## src/rtl/spike_event_injector_if.sv

```systemverilog
// Purpose: AXI-stream style event channel carrying neuron-index beats into
//          spike_event_injector.
// Signals:
//   tvalid  source -> sink  beat valid
//   tready  sink -> source  beat accepted when tvalid & tready
//   tdata   source -> sink  [W-2:0] neuron index, [W-1] force flag
//   tlast   source -> sink  last beat of the current frame
// Modports: master (event source), slave (injector side).
interface spike_event_injector_if #(
  parameter int unsigned W = 16
) ();
  logic         tvalid;
  logic         tready;
  logic [W-1:0] tdata;
  logic         tlast;

  modport master (output tvalid, output tdata, output tlast, input tready);
  modport slave  (input tvalid, input tdata, input tlast, output tready);
endinterface

```

## src/rtl/spike_event_injector.sv

```systemverilog
// Purpose: decodes a stream of neuron-index events into per-time-step spike
//          vectors and keeps a T-deep history (spike_in[0] newest) for a
//          neuron block. tlast closes a frame; time_step commits it.
// Ports:
//   clk, reset     rising-edge clock, synchronous active-high reset
//   s              event stream (slave modport of spike_event_injector_if)
//   time_step      one-cycle commit pulse
//   spike_in       T entries of N spike bits, [0] newest ... [T-1] oldest
//   step_done      one-cycle pulse after a commit or an underrun shift
//   index_err      sticky: a beat with index >= N was received
//   underrun_err   sticky: time_step arrived with no closed frame
// Optional feature, macro SPIKE_INJECT_FORCE_EN:
//   force_spike_en / force_spike_neuron_select pulse for one cycle when a
//   beat with tdata[W-1] set is accepted; such beats leave pending alone.
//   Without the macro tdata[W-1] is ignored and the beat is a normal event.
module spike_event_injector #(
  parameter int unsigned N = 16,
  parameter int unsigned T = 4,
  parameter int unsigned W = 16
) (
  input  logic                   clk,
  input  logic                   reset,
  spike_event_injector_if.slave  s,
  input  logic                   time_step,
  output logic [T-1:0][N-1:0]    spike_in,
  output logic                   step_done,
  output logic                   index_err,
  output logic                   underrun_err
`ifdef SPIKE_INJECT_FORCE_EN
  ,
  output logic                   force_spike_en,
  output logic [$clog2(N)-1:0]   force_spike_neuron_select
`endif
);

  localparam int unsigned IW = W - 1;
  localparam int unsigned NW = $clog2(N);

  typedef enum logic [1:0] {COLLECT, READY, COMMIT} state_t;

  state_t              state, state_n;
  logic                tready_q;
  logic [N-1:0]        pending, pending_n;
  logic [T-1:0][N-1:0] hist_n;
  logic [IW-1:0]       idx;
  logic                force_bit;
  logic                in_range;
  logic                accept;
  logic                commit;
  logic                underrun;
  logic                done_n;

  assign s.tready = tready_q;
  assign idx      = s.tdata[IW-1:0];
  assign in_range = (idx < IW'(N));
  assign accept   = s.tvalid & tready_q;

`ifdef SPIKE_INJECT_FORCE_EN
  assign force_bit = s.tdata[W-1];
`else
  logic unused_force_bit;
  assign force_bit        = 1'b0;
  assign unused_force_bit = s.tdata[W-1];
`endif

  // State register
  always_ff @(posedge clk) begin
    if (reset) state <= COLLECT;
    else       state <= state_n;
  end

  // Next state and control strobes
  always_comb begin
    state_n  = state;
    commit   = 1'b0;
    underrun = 1'b0;
    done_n   = 1'b0;
    case (state)
      COLLECT: begin
        // An open frame cannot be committed; shift a blank step instead
        if (time_step) begin
          underrun = 1'b1;
          done_n   = 1'b1;
        end
        if (accept && s.tlast) state_n = READY;
      end
      READY: begin
        if (time_step) begin
          commit  = 1'b1;
          state_n = COMMIT;
        end
      end
      COMMIT: begin
        done_n  = 1'b1;
        state_n = COLLECT;
      end
      default: state_n = COLLECT;
    endcase
  end

  // Pending frame accumulation and history shift
  always_comb begin
    pending_n = pending;
    if (accept && !force_bit && in_range) pending_n[NW'(idx)] = 1'b1;
    if (commit) pending_n = '0;

    hist_n    = spike_in;
    hist_n[0] = commit ? pending : '0;
    for (int unsigned k = 1; k < T; k++) hist_n[k] = spike_in[k-1];
  end

  // Datapath registers
  always_ff @(posedge clk) begin
    if (reset) begin
      tready_q     <= 1'b1;
      pending      <= '0;
      spike_in     <= '0;
      step_done    <= 1'b0;
      index_err    <= 1'b0;
      underrun_err <= 1'b0;
    end else begin
      tready_q  <= (state_n == COLLECT);
      pending   <= pending_n;
      step_done <= done_n;
      if (commit || underrun)   spike_in     <= hist_n;
      if (accept && !in_range)  index_err    <= 1'b1;
      if (underrun)             underrun_err <= 1'b1;
    end
  end

`ifdef SPIKE_INJECT_FORCE_EN
  // Force pulse: one cycle, select latched with the pulse
  always_ff @(posedge clk) begin
    if (reset) begin
      force_spike_en            <= 1'b0;
      force_spike_neuron_select <= '0;
    end else begin
      force_spike_en <= accept && force_bit && in_range;
      if (accept && force_bit && in_range) force_spike_neuron_select <= NW'(idx);
    end
  end
`endif

endmodule

```

## src/flat_wrapper.sv

```systemverilog
// flat-port wrapper written by rule: the top's interface ports become plain ports
module spike_event_injector_flat 
#(
  parameter int unsigned N = 16,
  parameter int unsigned T = 4,
  parameter int unsigned W = 16
)
  (clk, reset, time_step, spike_in, step_done, index_err, underrun_err, s_tvalid, s_tdata, s_tlast, s_tready);
  spike_event_injector_if #(.W(W)) s_i ();
  input  logic clk;
  input  logic reset;
  input  logic time_step;
  output logic [T-1:0][N-1:0] spike_in;
  output logic step_done;
  output logic index_err;
  output logic underrun_err;
  input wire logic [$bits(s_i.tvalid)-1:0] s_tvalid;
  input wire logic [$bits(s_i.tdata)-1:0] s_tdata;
  input wire logic [$bits(s_i.tlast)-1:0] s_tlast;
  output wire logic [$bits(s_i.tready)-1:0] s_tready;
  assign s_i.tvalid = s_tvalid;
  assign s_i.tdata = s_tdata;
  assign s_i.tlast = s_tlast;
  assign s_tready = s_i.tready;
  spike_event_injector #(.N(N), .T(T), .W(W)) u_core (.clk(clk), .reset(reset), .s(s_i), .time_step(time_step), .spike_in(spike_in), .step_done(step_done), .index_err(index_err), .underrun_err(underrun_err));
endmodule
```

## config.mk

```make
export PLATFORM = asap7
export DESIGN_NAME = spike_event_injector_flat
export DESIGN_NICKNAME = d
export VERILOG_FILES = /design/src/rtl/spike_event_injector_if.sv /design/src/rtl/spike_event_injector.sv /design/src/flat_wrapper.sv
export SDC_FILE = /design/constraint.sdc
export NUM_CORES = 1
export LEC_CHECK = 0
export BUFFER_PORTS_ARGS = -buffer_cell BUFx2_ASAP7_75t_R
export CORE_MARGIN = 0.75
export CORE_UTILIZATION = 55
export CORNER = TC
export DETAILED_ROUTE_END_ITERATION = 8
export PLACE_DENSITY_LB_ADDON = 0.15
export SLEW_MARGIN = 20
export SYNTH_ARGS = -nofsm -noshare
export SYNTH_HDL_FRONTEND = slang
export SYNTH_SLANG_ARGS = --single-unit
```

## constraint.sdc

```tcl
# times in ps, capacitances in fF
create_clock -name clk -period 261 [get_ports clk]
set_input_delay 39.15 -clock clk [delete_from_list [all_inputs] [get_ports clk]]
set_output_delay 39.15 -clock clk [all_outputs]
set_load 5 [all_outputs]
```

==> impl_metrics.ini, run 1 <==
[routing]
num_vias = 3101
routed_wl_um = 765
first_iter_violations = 76
drc = 0
drt-wirelength-per-cell_um = 1.539
antenna_left = 0
dr.pass1.iters = 2
avgViaCountPerCell = 6.239

[pwr]
p_int_w = 0.0005846
swShare_pct = 26.94
combPwrFrac_pct = 14.4
p_switching_w = 0.0002156
power_frac_seq_pct = 51.9
clockPowerShare_pct = 33.8
p_leak_nw = 47.58
ir_drop_uv = 4919
power_density_nw_per_um2 = 14090

[finish]
finalNonFillerCells = 497
layout-drive-gt1-share_pct = 39.34
num_antenna_cells = 0
fillers = 515
synthToLayoutAreaGrowth_pct = 12.40
nNetsFinal = 443

[cts]
h-tree-depth = 3
cts_buffers = 9
clockBufferDepth = 2
clkTransAtPathRegs_ps = 42
cts.sink_count = 86
clock_latency_ps = 67
cts_root_buffer = BUFx2
tritoncts = done
postCtsSetupBuffers = 0

[worst_setup_path]
end_kind = flip-flop
cp_max_fo = 85
critPathRequiredTime_ps = 314
startpoint = u_core.state[1]$_SDFF_PP0_
worst_r2r_endpoint = u_core.spike_in[19]$_SDFFE_PP0P_
reg2reg_depth = 3
crit_type = reg2reg
critPathLaunchType = flip-flop
r2r_start = u_core.state[1]$_SDFF_PP0_
arrival_ps = 322
reg2reg_slack_ps = -8

[global_route]
grt_overflow = 0
grt_pass1_wl_mm = 1.273
grt_max_degree = 86
grt_usage_pct = 7.830
grt_pass1_vias = 2898

[timing]
finalHoldViolations = 0
fin_skew_ps = 6.579
worst_pin_slew_ps = 175.2
final.period_utilization_pct = 103.1
finalMaxSlewViolations = 0
setup_ws_ps = -8.012
fmax_ghz = 3.717
rsz0062_at_grt = false
fin_crit_ps = 269.0
slew_headroom_pct = 45.26
setup_viol = 26
holdWs_ps = 2.204

[placement]
gp_congestion = 0.5233
hpwlAfterDp_um = 542.3
placed_cells = 480
port-buffer-count = 87

[yosys]
syn_nets = 406
netlist_area_um2 = 50.55
ys_seq_area_share_pct = 49.61
synthCells = 385
syn_area_per_cell_um2 = 0.1313
synth_cell_types = 16
ys_seq_elements = 86
synth_warnings = 1

[die]
num_rows = 35
die-area_um2 = 122.9
ios = 89
core_area_um2 = 90.32
initial_utilization_pct = 55.96
die_h_um = 11.09
die_w_um = 11.09

[min_path]
holdPathEnd = u_core.state[0]$_SDFF_PP0_
holdCritStartpoint = s_tlast
min_delay_path_depth = 4
hp-class = in2reg

[run]
maxCapViolCount = 0

[outcome]
status = complete, but fails checks
violations = setup timing
## through the flow
step                worst slack (ps)  TNS [ps]  area [µm²]  total power, W  util, %
finish                        -8.012    -138.5       56.82       0.0008003    62.91
global route                  0.9630         0       56.82       0.0008189    62.91
CTS                            8.547         0       56.82       0.0008030    62.91
detailed placement            -1.235    -1.410       54.69       0.0005471    60.55
global placement            -0.08241  -0.08241       54.69       0.0005465    60.55
floorplan                      16.05         0       50.55       0.0005286        -
## sequential cells by signal, indices dropped and copies added (netlist names)
register             count
u_core.pending          16
u_core.s.tready          1
u_core.state             2
u_core.step_done         1
u_core.underrun_err      1
u_core.index_err         1
u_core.spike_in         64
## critical path: stages (launching register included)
cell      delay, ps
DFFHQNx1         75
NAND2x1          36
BUFx10           39
OA211x2          52
## routing by layer
| layer | up-vias | wire length, µm | GRT usage, % |
|---|---|---|---|
| M2 | 1621 | 332 | 18.81 |
| M3 | 153 | 342 | 13.85 |
| M1 | 1281 | - | - |
| M5 | 0 | 30 | 3.281 |
| M4 | 46 | 59 | 2.761 |
| M6 | 0 | 0 | 0 |
| M7 | - | 0 | 0 |
## cells in the mapped netlist
| cell type | number | area (µm²) |
|---|---|---|
| AO21x1 | 1 | 0.08748 |
| NAND2x1 | 51 | 4.461 |
| OR4x1 | 1 | 0.1021 |
| OAI22x1 | 32 | 4.666 |
| AOI211x1 | 1 | 0.1750 |
| OR2x2 | 1 | 0.08748 |
| BUFx2 | 69 | 5.030 |
| AND3x1 | 1 | 0.08748 |
| OAI21x1 | 1 | 0.1166 |
| OR5x1 | 2 | 0.2333 |
| OA211x2 | 50 | 5.832 |
| OR5x2 | 3 | 0.3937 |
| OR3x1 | 6 | 0.5249 |
| OA21x2 | 3 | 0.3062 |
| INVx1 | 77 | 3.368 |
| DFFHQNx1 | 86 | 25.08 |
## area by class of cell
cell class,count,area (µm²),area share [%]
flip-flops and latches,86,25.08,44.14
multi-input cells,153,17.07,30.05
repair buffers,95,7.203,12.68
inverters,77,3.368,5.928
well taps,70,2.041,3.593
clock buffers,14,1.881,3.310
clock inverters,2,0.1750,0.3079
## cell families (layout without fill, tap and decap cells)
family          Yosys count  after routing  share of synthesized area, %
compound gates           88             88                         22.12
buf+inv                 146            188                         16.61
flops                    86             86                         49.61
simple gates             65             65                         11.65
## power groups by stage
stage | registers, W | logic (W) | clock network (W)
floorplan | 0.000432 | 0.0000968 | 0
global placement | 0.000433 | 0.000114 | 0
detailed placement | 0.000433 | 0.000114 | 0
CTS | 0.000415 | 0.000115 | 0.000273
global route | 0.000416 | 0.000120 | 0.000282
finish | 0.000415 | 0.000115 | 0.000270
## cell usage in the layout, fill, tap and decap left out
master / instances
OR5x2: 3
INVx3: 1
OR3x1: 6
OR4x1: 1
BUFx2: 97
OR5x1: 2
BUFx10: 1
BUFx3: 5
AND3x1: 1
BUFx24: 2
INVx5: 1
INVx1: 77
OA21x2: 3
AOI211x1: 1
OR2x2: 1
OAI21x1: 1
OA211x2: 50
AO21x1: 1
OAI22x1: 32
NAND2x1: 51
BUFx6f: 1
DFFHQNx1: 86
BUFx4f: 3
## worst max-delay path by stage
stage                                             endpoint  slack [ps]  depth (start not counted)
after floorplan             u_core.pending[4]$_SDFFE_PP0P_          16                          5
after global placement     u_core.pending[13]$_SDFFE_PP0P_       -0.08                          5
after detailed placement   u_core.pending[13]$_SDFFE_PP0P_          -1                          5
after CTS                  u_core.pending[11]$_SDFFE_PP0P_           9                          4
after global routing        u_core.pending[7]$_SDFFE_PP0P_           1                          4
final                     u_core.spike_in[19]$_SDFFE_PP0P_          -8                          3
## what timing repair did
| item | CTS | global route |
|---|---|---|
| resized for setup | 0 | 0 |
| endpoints found under the setup margin | 0 | 0 |
| hold buffers | 1 | 0 |
| endpoints found under the hold margin | 1 | 0 |
Note: power is estimated with default switching activity, not from simulation.
==> inputs of run 2 (changes only) <==
--- a/config.mk
+++ b/config.mk
@@ -10,6 +10,8 @@
 export CORE_UTILIZATION = 55
 export CORNER = TC
 export DETAILED_ROUTE_END_ITERATION = 8
+export HOLD_SLACK_MARGIN = 3.0
+export MAX_ROUTING_LAYER = M5
 export PLACE_DENSITY_LB_ADDON = 0.15
 export SLEW_MARGIN = 20
 export SYNTH_ARGS = -nofsm -noshare
==> run 2 against run 1 <==
Compared with the run above:
- the run now ends clean
- routed wire length rose by 0.39%
- flip-flop and latch count did not move
- die area did not move
- non-clock buffer count rose by 6
- global-route usage rose by 2.4 points
- first-iteration DRC count rose by 34%
- combinational power barely moved
- largest power group unchanged
==> impl_metrics.ini, run 2 (same netlist as run 1, synthesis figures left out) <==
[placement]
placed_cells = 480
placed_cell_area_um2 = 54.69
hpwlAfterDp_um = 545.1
gp_congestion = 0.5509
port-buffer-count = 87

[worst_setup_path]
reg2reg_slack_ps = 19
cp_max_fo = 85
cp_slowest_cell = DFFHQNx1
cp_slowest_stage_delay_ps = 63
crit_type = reg2reg
critPathLaunchType = flip-flop
end_kind = flip-flop
arrival_ps = 295
critPathRequiredTime_ps = 313
worstPathCellList = NAND2x1, BUFx10, OA211x2

[timing]
setup_viol = 0
finalHoldViolations = 0
fmax_ghz = 4.127
fin_crit_ps = 242.3
final.period_utilization_pct = 92.85
holdWs_ps = 9.440
tns_ps = 0
rsz0062_at_grt = false
fin_skew_ps = 7.504
finalMaxSlewViolations = 0
worst_pin_slew_ps = 148.4
slew_headroom_pct = 53.62

[cts]
clock_latency_ps = 66
cts.sink_count = 86
tritoncts = done
h-tree-depth = 3
clkTransAtPathRegs_ps = 44
cts_buffers = 9
cts_resized = 0
clockBufferDepth = 2
cts_root_buffer = BUFx2

[die]
num_rows = 35
die_w_um = 11.09
initial_utilization_pct = 55.96
die_h_um = 11.09
core_area_um2 = 90.32
die-area_um2 = 122.9
ios = 89

[global_route]
grt_pass1_wl_mm = 1.281
grt_max_degree = 86
grt_overflow = 0
grt_usage_pct = 10.19
grt_pass1_vias = 2901

[min_path]
hp-class = in2reg

[finish]
synthToLayoutAreaGrowth_pct = 12.95
final_common_cell = BUFx2
largest_reg_flops = 64
nNetsFinal = 449
biggestRegsByFlops = u_core.spike_in: 64 flops, u_core.pending: 16 flops, u_core.state: 2 flops
num_antenna_cells = 0
largest-register = u_core.spike_in
finalNonFillerCells = 503
layout_common_cells = 102 x BUFx2, 86 x DFFHQNx1, 77 x INVx1, 51 x NAND2x1, 50 x OA211x2
layout-drive-gt1-share_pct = 40.18
final_area_um2 = 57.10

[pwr]
power_density_nw_per_um2 = 13350
p_leak_nw = 47.59
ir_drop_uv = 3927

[run]
maxCapViolCount = 0

[routing]
drt-wirelength-per-cell_um = 1.527
drc = 0
highest_layer = M5
dr.pass1.iters = 2
routed_wl_um = 768
num_vias = 3106
antenna_left = 0
wl_m2_um = 340
wl_m4_um = 58
first_iter_violations = 102
avgViaCountPerCell = 6.175
wl_m3_um = 340

[outcome]
status = complete, no violations
-- run 2: cell types whose count changed in the layout (fill, tap and decap cells not counted), sizes merged --
cell,delta
INV,+1
CKINVDC,+1
BUF,+4
-- run 2: per-stage QoR --
stage	worst slack (ps)	utilization, %	total power [W]
after CTS	6.955	62.87	0.0007662
after detailed placement	-0.9010	60.55	0.0005472
after floorplan	16.05	-	0.0005286
after global routing	15.15	63.21	0.0007828
final	18.67	63.21	0.0007623
after global placement	-0.1029	60.55	0.0005465
-- run 2: timing repair --
action                                  in CTS  in global routing
endpoints found under the setup margin       0                 32
setup buffers                                0                  1
hold endpoints to repair                     1                  1
hold buffers                                 3                  3
-- run 2: worst paths after layout --
| check | endpoint | from | cells after the start |
|---|---|---|---|
| worst min-delay path | u_core.pending[1]$_SDFFE_PP0P_ | s_tdata[3] | 3 |
| worst max-delay path | u_core.spike_in[32]$_SDFFE_PP0P_ | u_core.state[1]$_SDFF_PP0_ | 3 |
| worst min register to register | u_core.spike_in[10]$_SDFFE_PP0P_ | u_core.pending[10]$_SDFFE_PP0P_ | 1 |
| worst max register to register | u_core.spike_in[32]$_SDFFE_PP0P_ | u_core.state[1]$_SDFF_PP0_ | 3 |
-- run 2: area by class of cell --
cell class	count	area, µm²
repair buffers	101	7.655
flip-flops and latches	86	25.08
clock inverters	4	0.6124
well taps	70	2.041
clock buffers	12	1.268
multi-input cells	153	17.07
inverters	77	3.368
fillers	521	33.23
-- run 2: power breakdown --
group	internal, W	switching [W]	total, W
logic	0.0000459	0.0000702	0.000116
registers	0.000404	0.0000106	0.000415
clock network	0.0000925	0.000139	0.000231
-- run 2: metal layers --
layer	vias to the layer above	global-route usage [%]
M1	1293	-
M2	1612	19.68
M3	153	13.70
M4	48	2.367
M5	0	2.905
M6	0	-
M7	-	-
-- run 2: critical path: cells and delay by family, from the launching register on --
kind,cells,cell delay [ps]
AOI/OAI and AO/OA,1,50
buffers and inverters,1,42
DFF,1,63
and+or+nand+nor,1,30
==> inputs of run 3 (changes only) <==
--- a/config.mk
+++ b/config.mk
@@ -5,14 +5,15 @@
 export SDC_FILE = /design/constraint.sdc
 export NUM_CORES = 1
 export LEC_CHECK = 0
-export BUFFER_PORTS_ARGS = -buffer_cell BUFx2_ASAP7_75t_R
 export CORE_MARGIN = 0.75
-export CORE_UTILIZATION = 55
+export CORE_UTILIZATION = 62
 export CORNER = TC
 export DETAILED_ROUTE_END_ITERATION = 8
+export DONT_BUFFER_PORTS = 1
 export HOLD_SLACK_MARGIN = 3.0
 export MAX_ROUTING_LAYER = M5
 export PLACE_DENSITY_LB_ADDON = 0.15
+export RECOVER_POWER = 100
 export SLEW_MARGIN = 20
 export SYNTH_ARGS = -nofsm -noshare
 export SYNTH_HDL_FRONTEND = slang
==> run 3 against run 2 <==
Compared with the run above:
- via count down 11%
- clock power up 5%
- first-iteration DRC count up 3.9%
- critical path depth unchanged
- cell count down 17%
- register-to-register slack worse by 9 ps
- design area down 10%
- sequential power about the same
- largest power group unchanged
- highest routed layer unchanged
- total power down 0.92%
- critical path type unchanged
==> impl_metrics.ini, run 3 (same netlist as run 1, synthesis figures left out) <==
[die]
initial_utilization_pct = 62.91
core_area_um2 = 80.35
num_rows = 33
ios = 89
die_w_um = 10.53
die_h_um = 10.53
die-area_um2 = 110.9

[routing]
drt-wirelength-per-cell_um = 1.726
routed_wl_um = 723
antenna_left = 0
first_iter_violations = 106
drc = 0
dr.pass1.iters = 2
avgViaCountPerCell = 6.604
num_vias = 2767

[worst_setup_path]
arrival_ps = 304
worstPathCellList = NAND2x1, BUFx24, OA211x2
cp_max_fo = 96
reg2reg_depth = 3
r2r_start = u_core.state[1]$_SDFF_PP0_
worst-path-stages = 3
crit_type = reg2reg
worst_r2r_endpoint = u_core.spike_in[18]$_SDFFE_PP0P_
cp_slowest_cell = DFFHQNx1
cp_slowest_stage_delay_ps = 67
path_delay_family = flip-flops
critPathRequiredTime_ps = 313
end_kind = flip-flop
critPathLaunchType = flip-flop
path_buf_inv = 1
reg2reg_slack_ps = 9

[min_path]
min_delay_path_depth = 4
holdPathEnd = u_core.pending[13]$_SDFFE_PP0P_
hp-class = in2reg
holdCritStartpoint = reset

[timing]
slew_headroom_pct = 52.37
worst_pin_slew_ps = 152.4
tns_ps = 0
setup_viol = 0
setup_ws_ps = 9.206
final.period_utilization_pct = 96.47
fin_skew_ps = 7.118
rsz0062_at_grt = false
fin_crit_ps = 251.8
finalHoldViolations = 0
finalMaxSlewViolations = 0
fmax_ghz = 3.972

[global_route]
grt_usage_pct = 10.70
grt_max_degree = 97
grt_pass1_vias = 2480
grt_pass1_wl_mm = 1.166
grt_overflow = 0

[pwr]
combPwrFrac_pct = 12.9
p_int_w = 0.0005532
power_frac_seq_pct = 55.0
p_switching_w = 0.0002020
clockPowerShare_pct = 32.2
power_density_nw_per_um2 = 14750
swShare_pct = 26.74
p_leak_nw = 40.12
ir_drop_uv = 4486

[finish]
multi_input_area_um2 = 17.07
nNetsFinal = 370
finalNonFillerCells = 419
largest_reg_flops = 64
regArea_um2 = 25.08
largest-register = u_core.spike_in
layout_common_cells = 86 x DFFHQNx1, 77 x INVx1, 51 x NAND2x1, 50 x OA211x2, 32 x OAI22x1
synthToLayoutAreaGrowth_pct = 1.326
biggestRegsByFlops = u_core.spike_in: 64 flops, u_core.pending: 16 flops, u_core.state: 2 flops
post-route-util_pct = 63.75
fillers = 416
layout-drive-gt1-share_pct = 26.63
num_antenna_cells = 0
final_common_cell = DFFHQNx1

[cts]
cts_resized = 0
cts_root_buffer = BUFx2
cts.sink_count = 86
h-tree-depth = 3
cts_buffers = 9
clock_latency_ps = 66
clkTransAtPathRegs_ps = 40
tritoncts = done
clockBufferDepth = 2

[placement]
pre_cts_slack_ps = 16.74
port-buffer-count = 0
hpwlAfterDp_um = 485.4
placed_cells = 388
gp_congestion = 0.5741

[run]
maxCapViolCount = 0

[outcome]
status = complete, no violations
==> run 3: worst max path at each step <==
stage,to,from
6_report,u_core.spike_in[18]$_SDFFE_PP0P_,u_core.state[1]$_SDFF_PP0_
5_1_grt,u_core.spike_in[16]$_SDFFE_PP0P_,u_core.state[1]$_SDFF_PP0_
4_1_cts,u_core.pending[0]$_SDFFE_PP0P_,u_core.state[1]$_SDFF_PP0_
3_5_place_dp,u_core.pending[13]$_SDFFE_PP0P_,s_tdata[4]
3_3_place_gp,u_core.pending[13]$_SDFFE_PP0P_,s_tdata[4]
2_1_floorplan,u_core.pending[4]$_SDFFE_PP0P_,u_core.state[1]$_SDFF_PP0_
==> run 3: power groups by stage <==
stage	sequential [W]	clock, W	combinational (W)
2_1_floorplan	0.000432	0	0.0000968
3_3_place_gp	0.000433	0	0.0000930
3_5_place_dp	0.000433	0	0.0000933
4_1_cts	0.000415	0.000245	0.0000963
5_1_grt	0.000416	0.000256	0.000102
6_report	0.000415	0.000243	0.0000973
==> run 3: what timing repair did <==
action                                  4_1_cts  5_1_grt
hold buffers                                 11        4
hold endpoints to repair                     20       13
setup buffers                                 0        1
endpoints found under the setup margin        0       15
==> run 3: area by class of cell <==
cell class	count	area share (%)
sequential	86	48.96
multi-input combinational	153	33.33
inverter	77	6.576
clock inverter	1	0.1423
clock buffer	14	3.302
timing repair buffer	22	3.928
tap	66	3.757
==> run 3: metal layers <==
| metal | track usage (%) | vias up | part of all wire (%) | routed length (µm) |
|---|---|---|---|---|
| M1 | - | 1134 | - | - |
| M2 | 19.57 | 1443 | 42 | 303 |
| M3 | 13.93 | 143 | 42 | 303 |
| M4 | 4.484 | 47 | 11 | 83 |
| M5 | 2.796 | 0 | 4.6 | 33 |
| M6 | - | 0 | 0 | 0 |
| M7 | - | - | 0 | 0 |
==> run 3: metrics by stage <==
step	cell area (µm²)	total power, W	hold slack [ps]
6_report	51.22	0.0007553	7.355
5_1_grt	51.22	0.0007742	4.114
4_1_cts	50.88	0.0007570	3.012
3_5_place_dp	48.32	0.0005260	43.76
3_3_place_gp	48.32	0.0005257	42.59
2_1_floorplan	50.55	0.0005286	41.89
==> run 3: worst reg2reg max path, stage by stage, from the launching register on <==
cell and delay, ps:
DFFHQNx1 67, NAND2x1 36, BUFx24 39, OA211x2 96
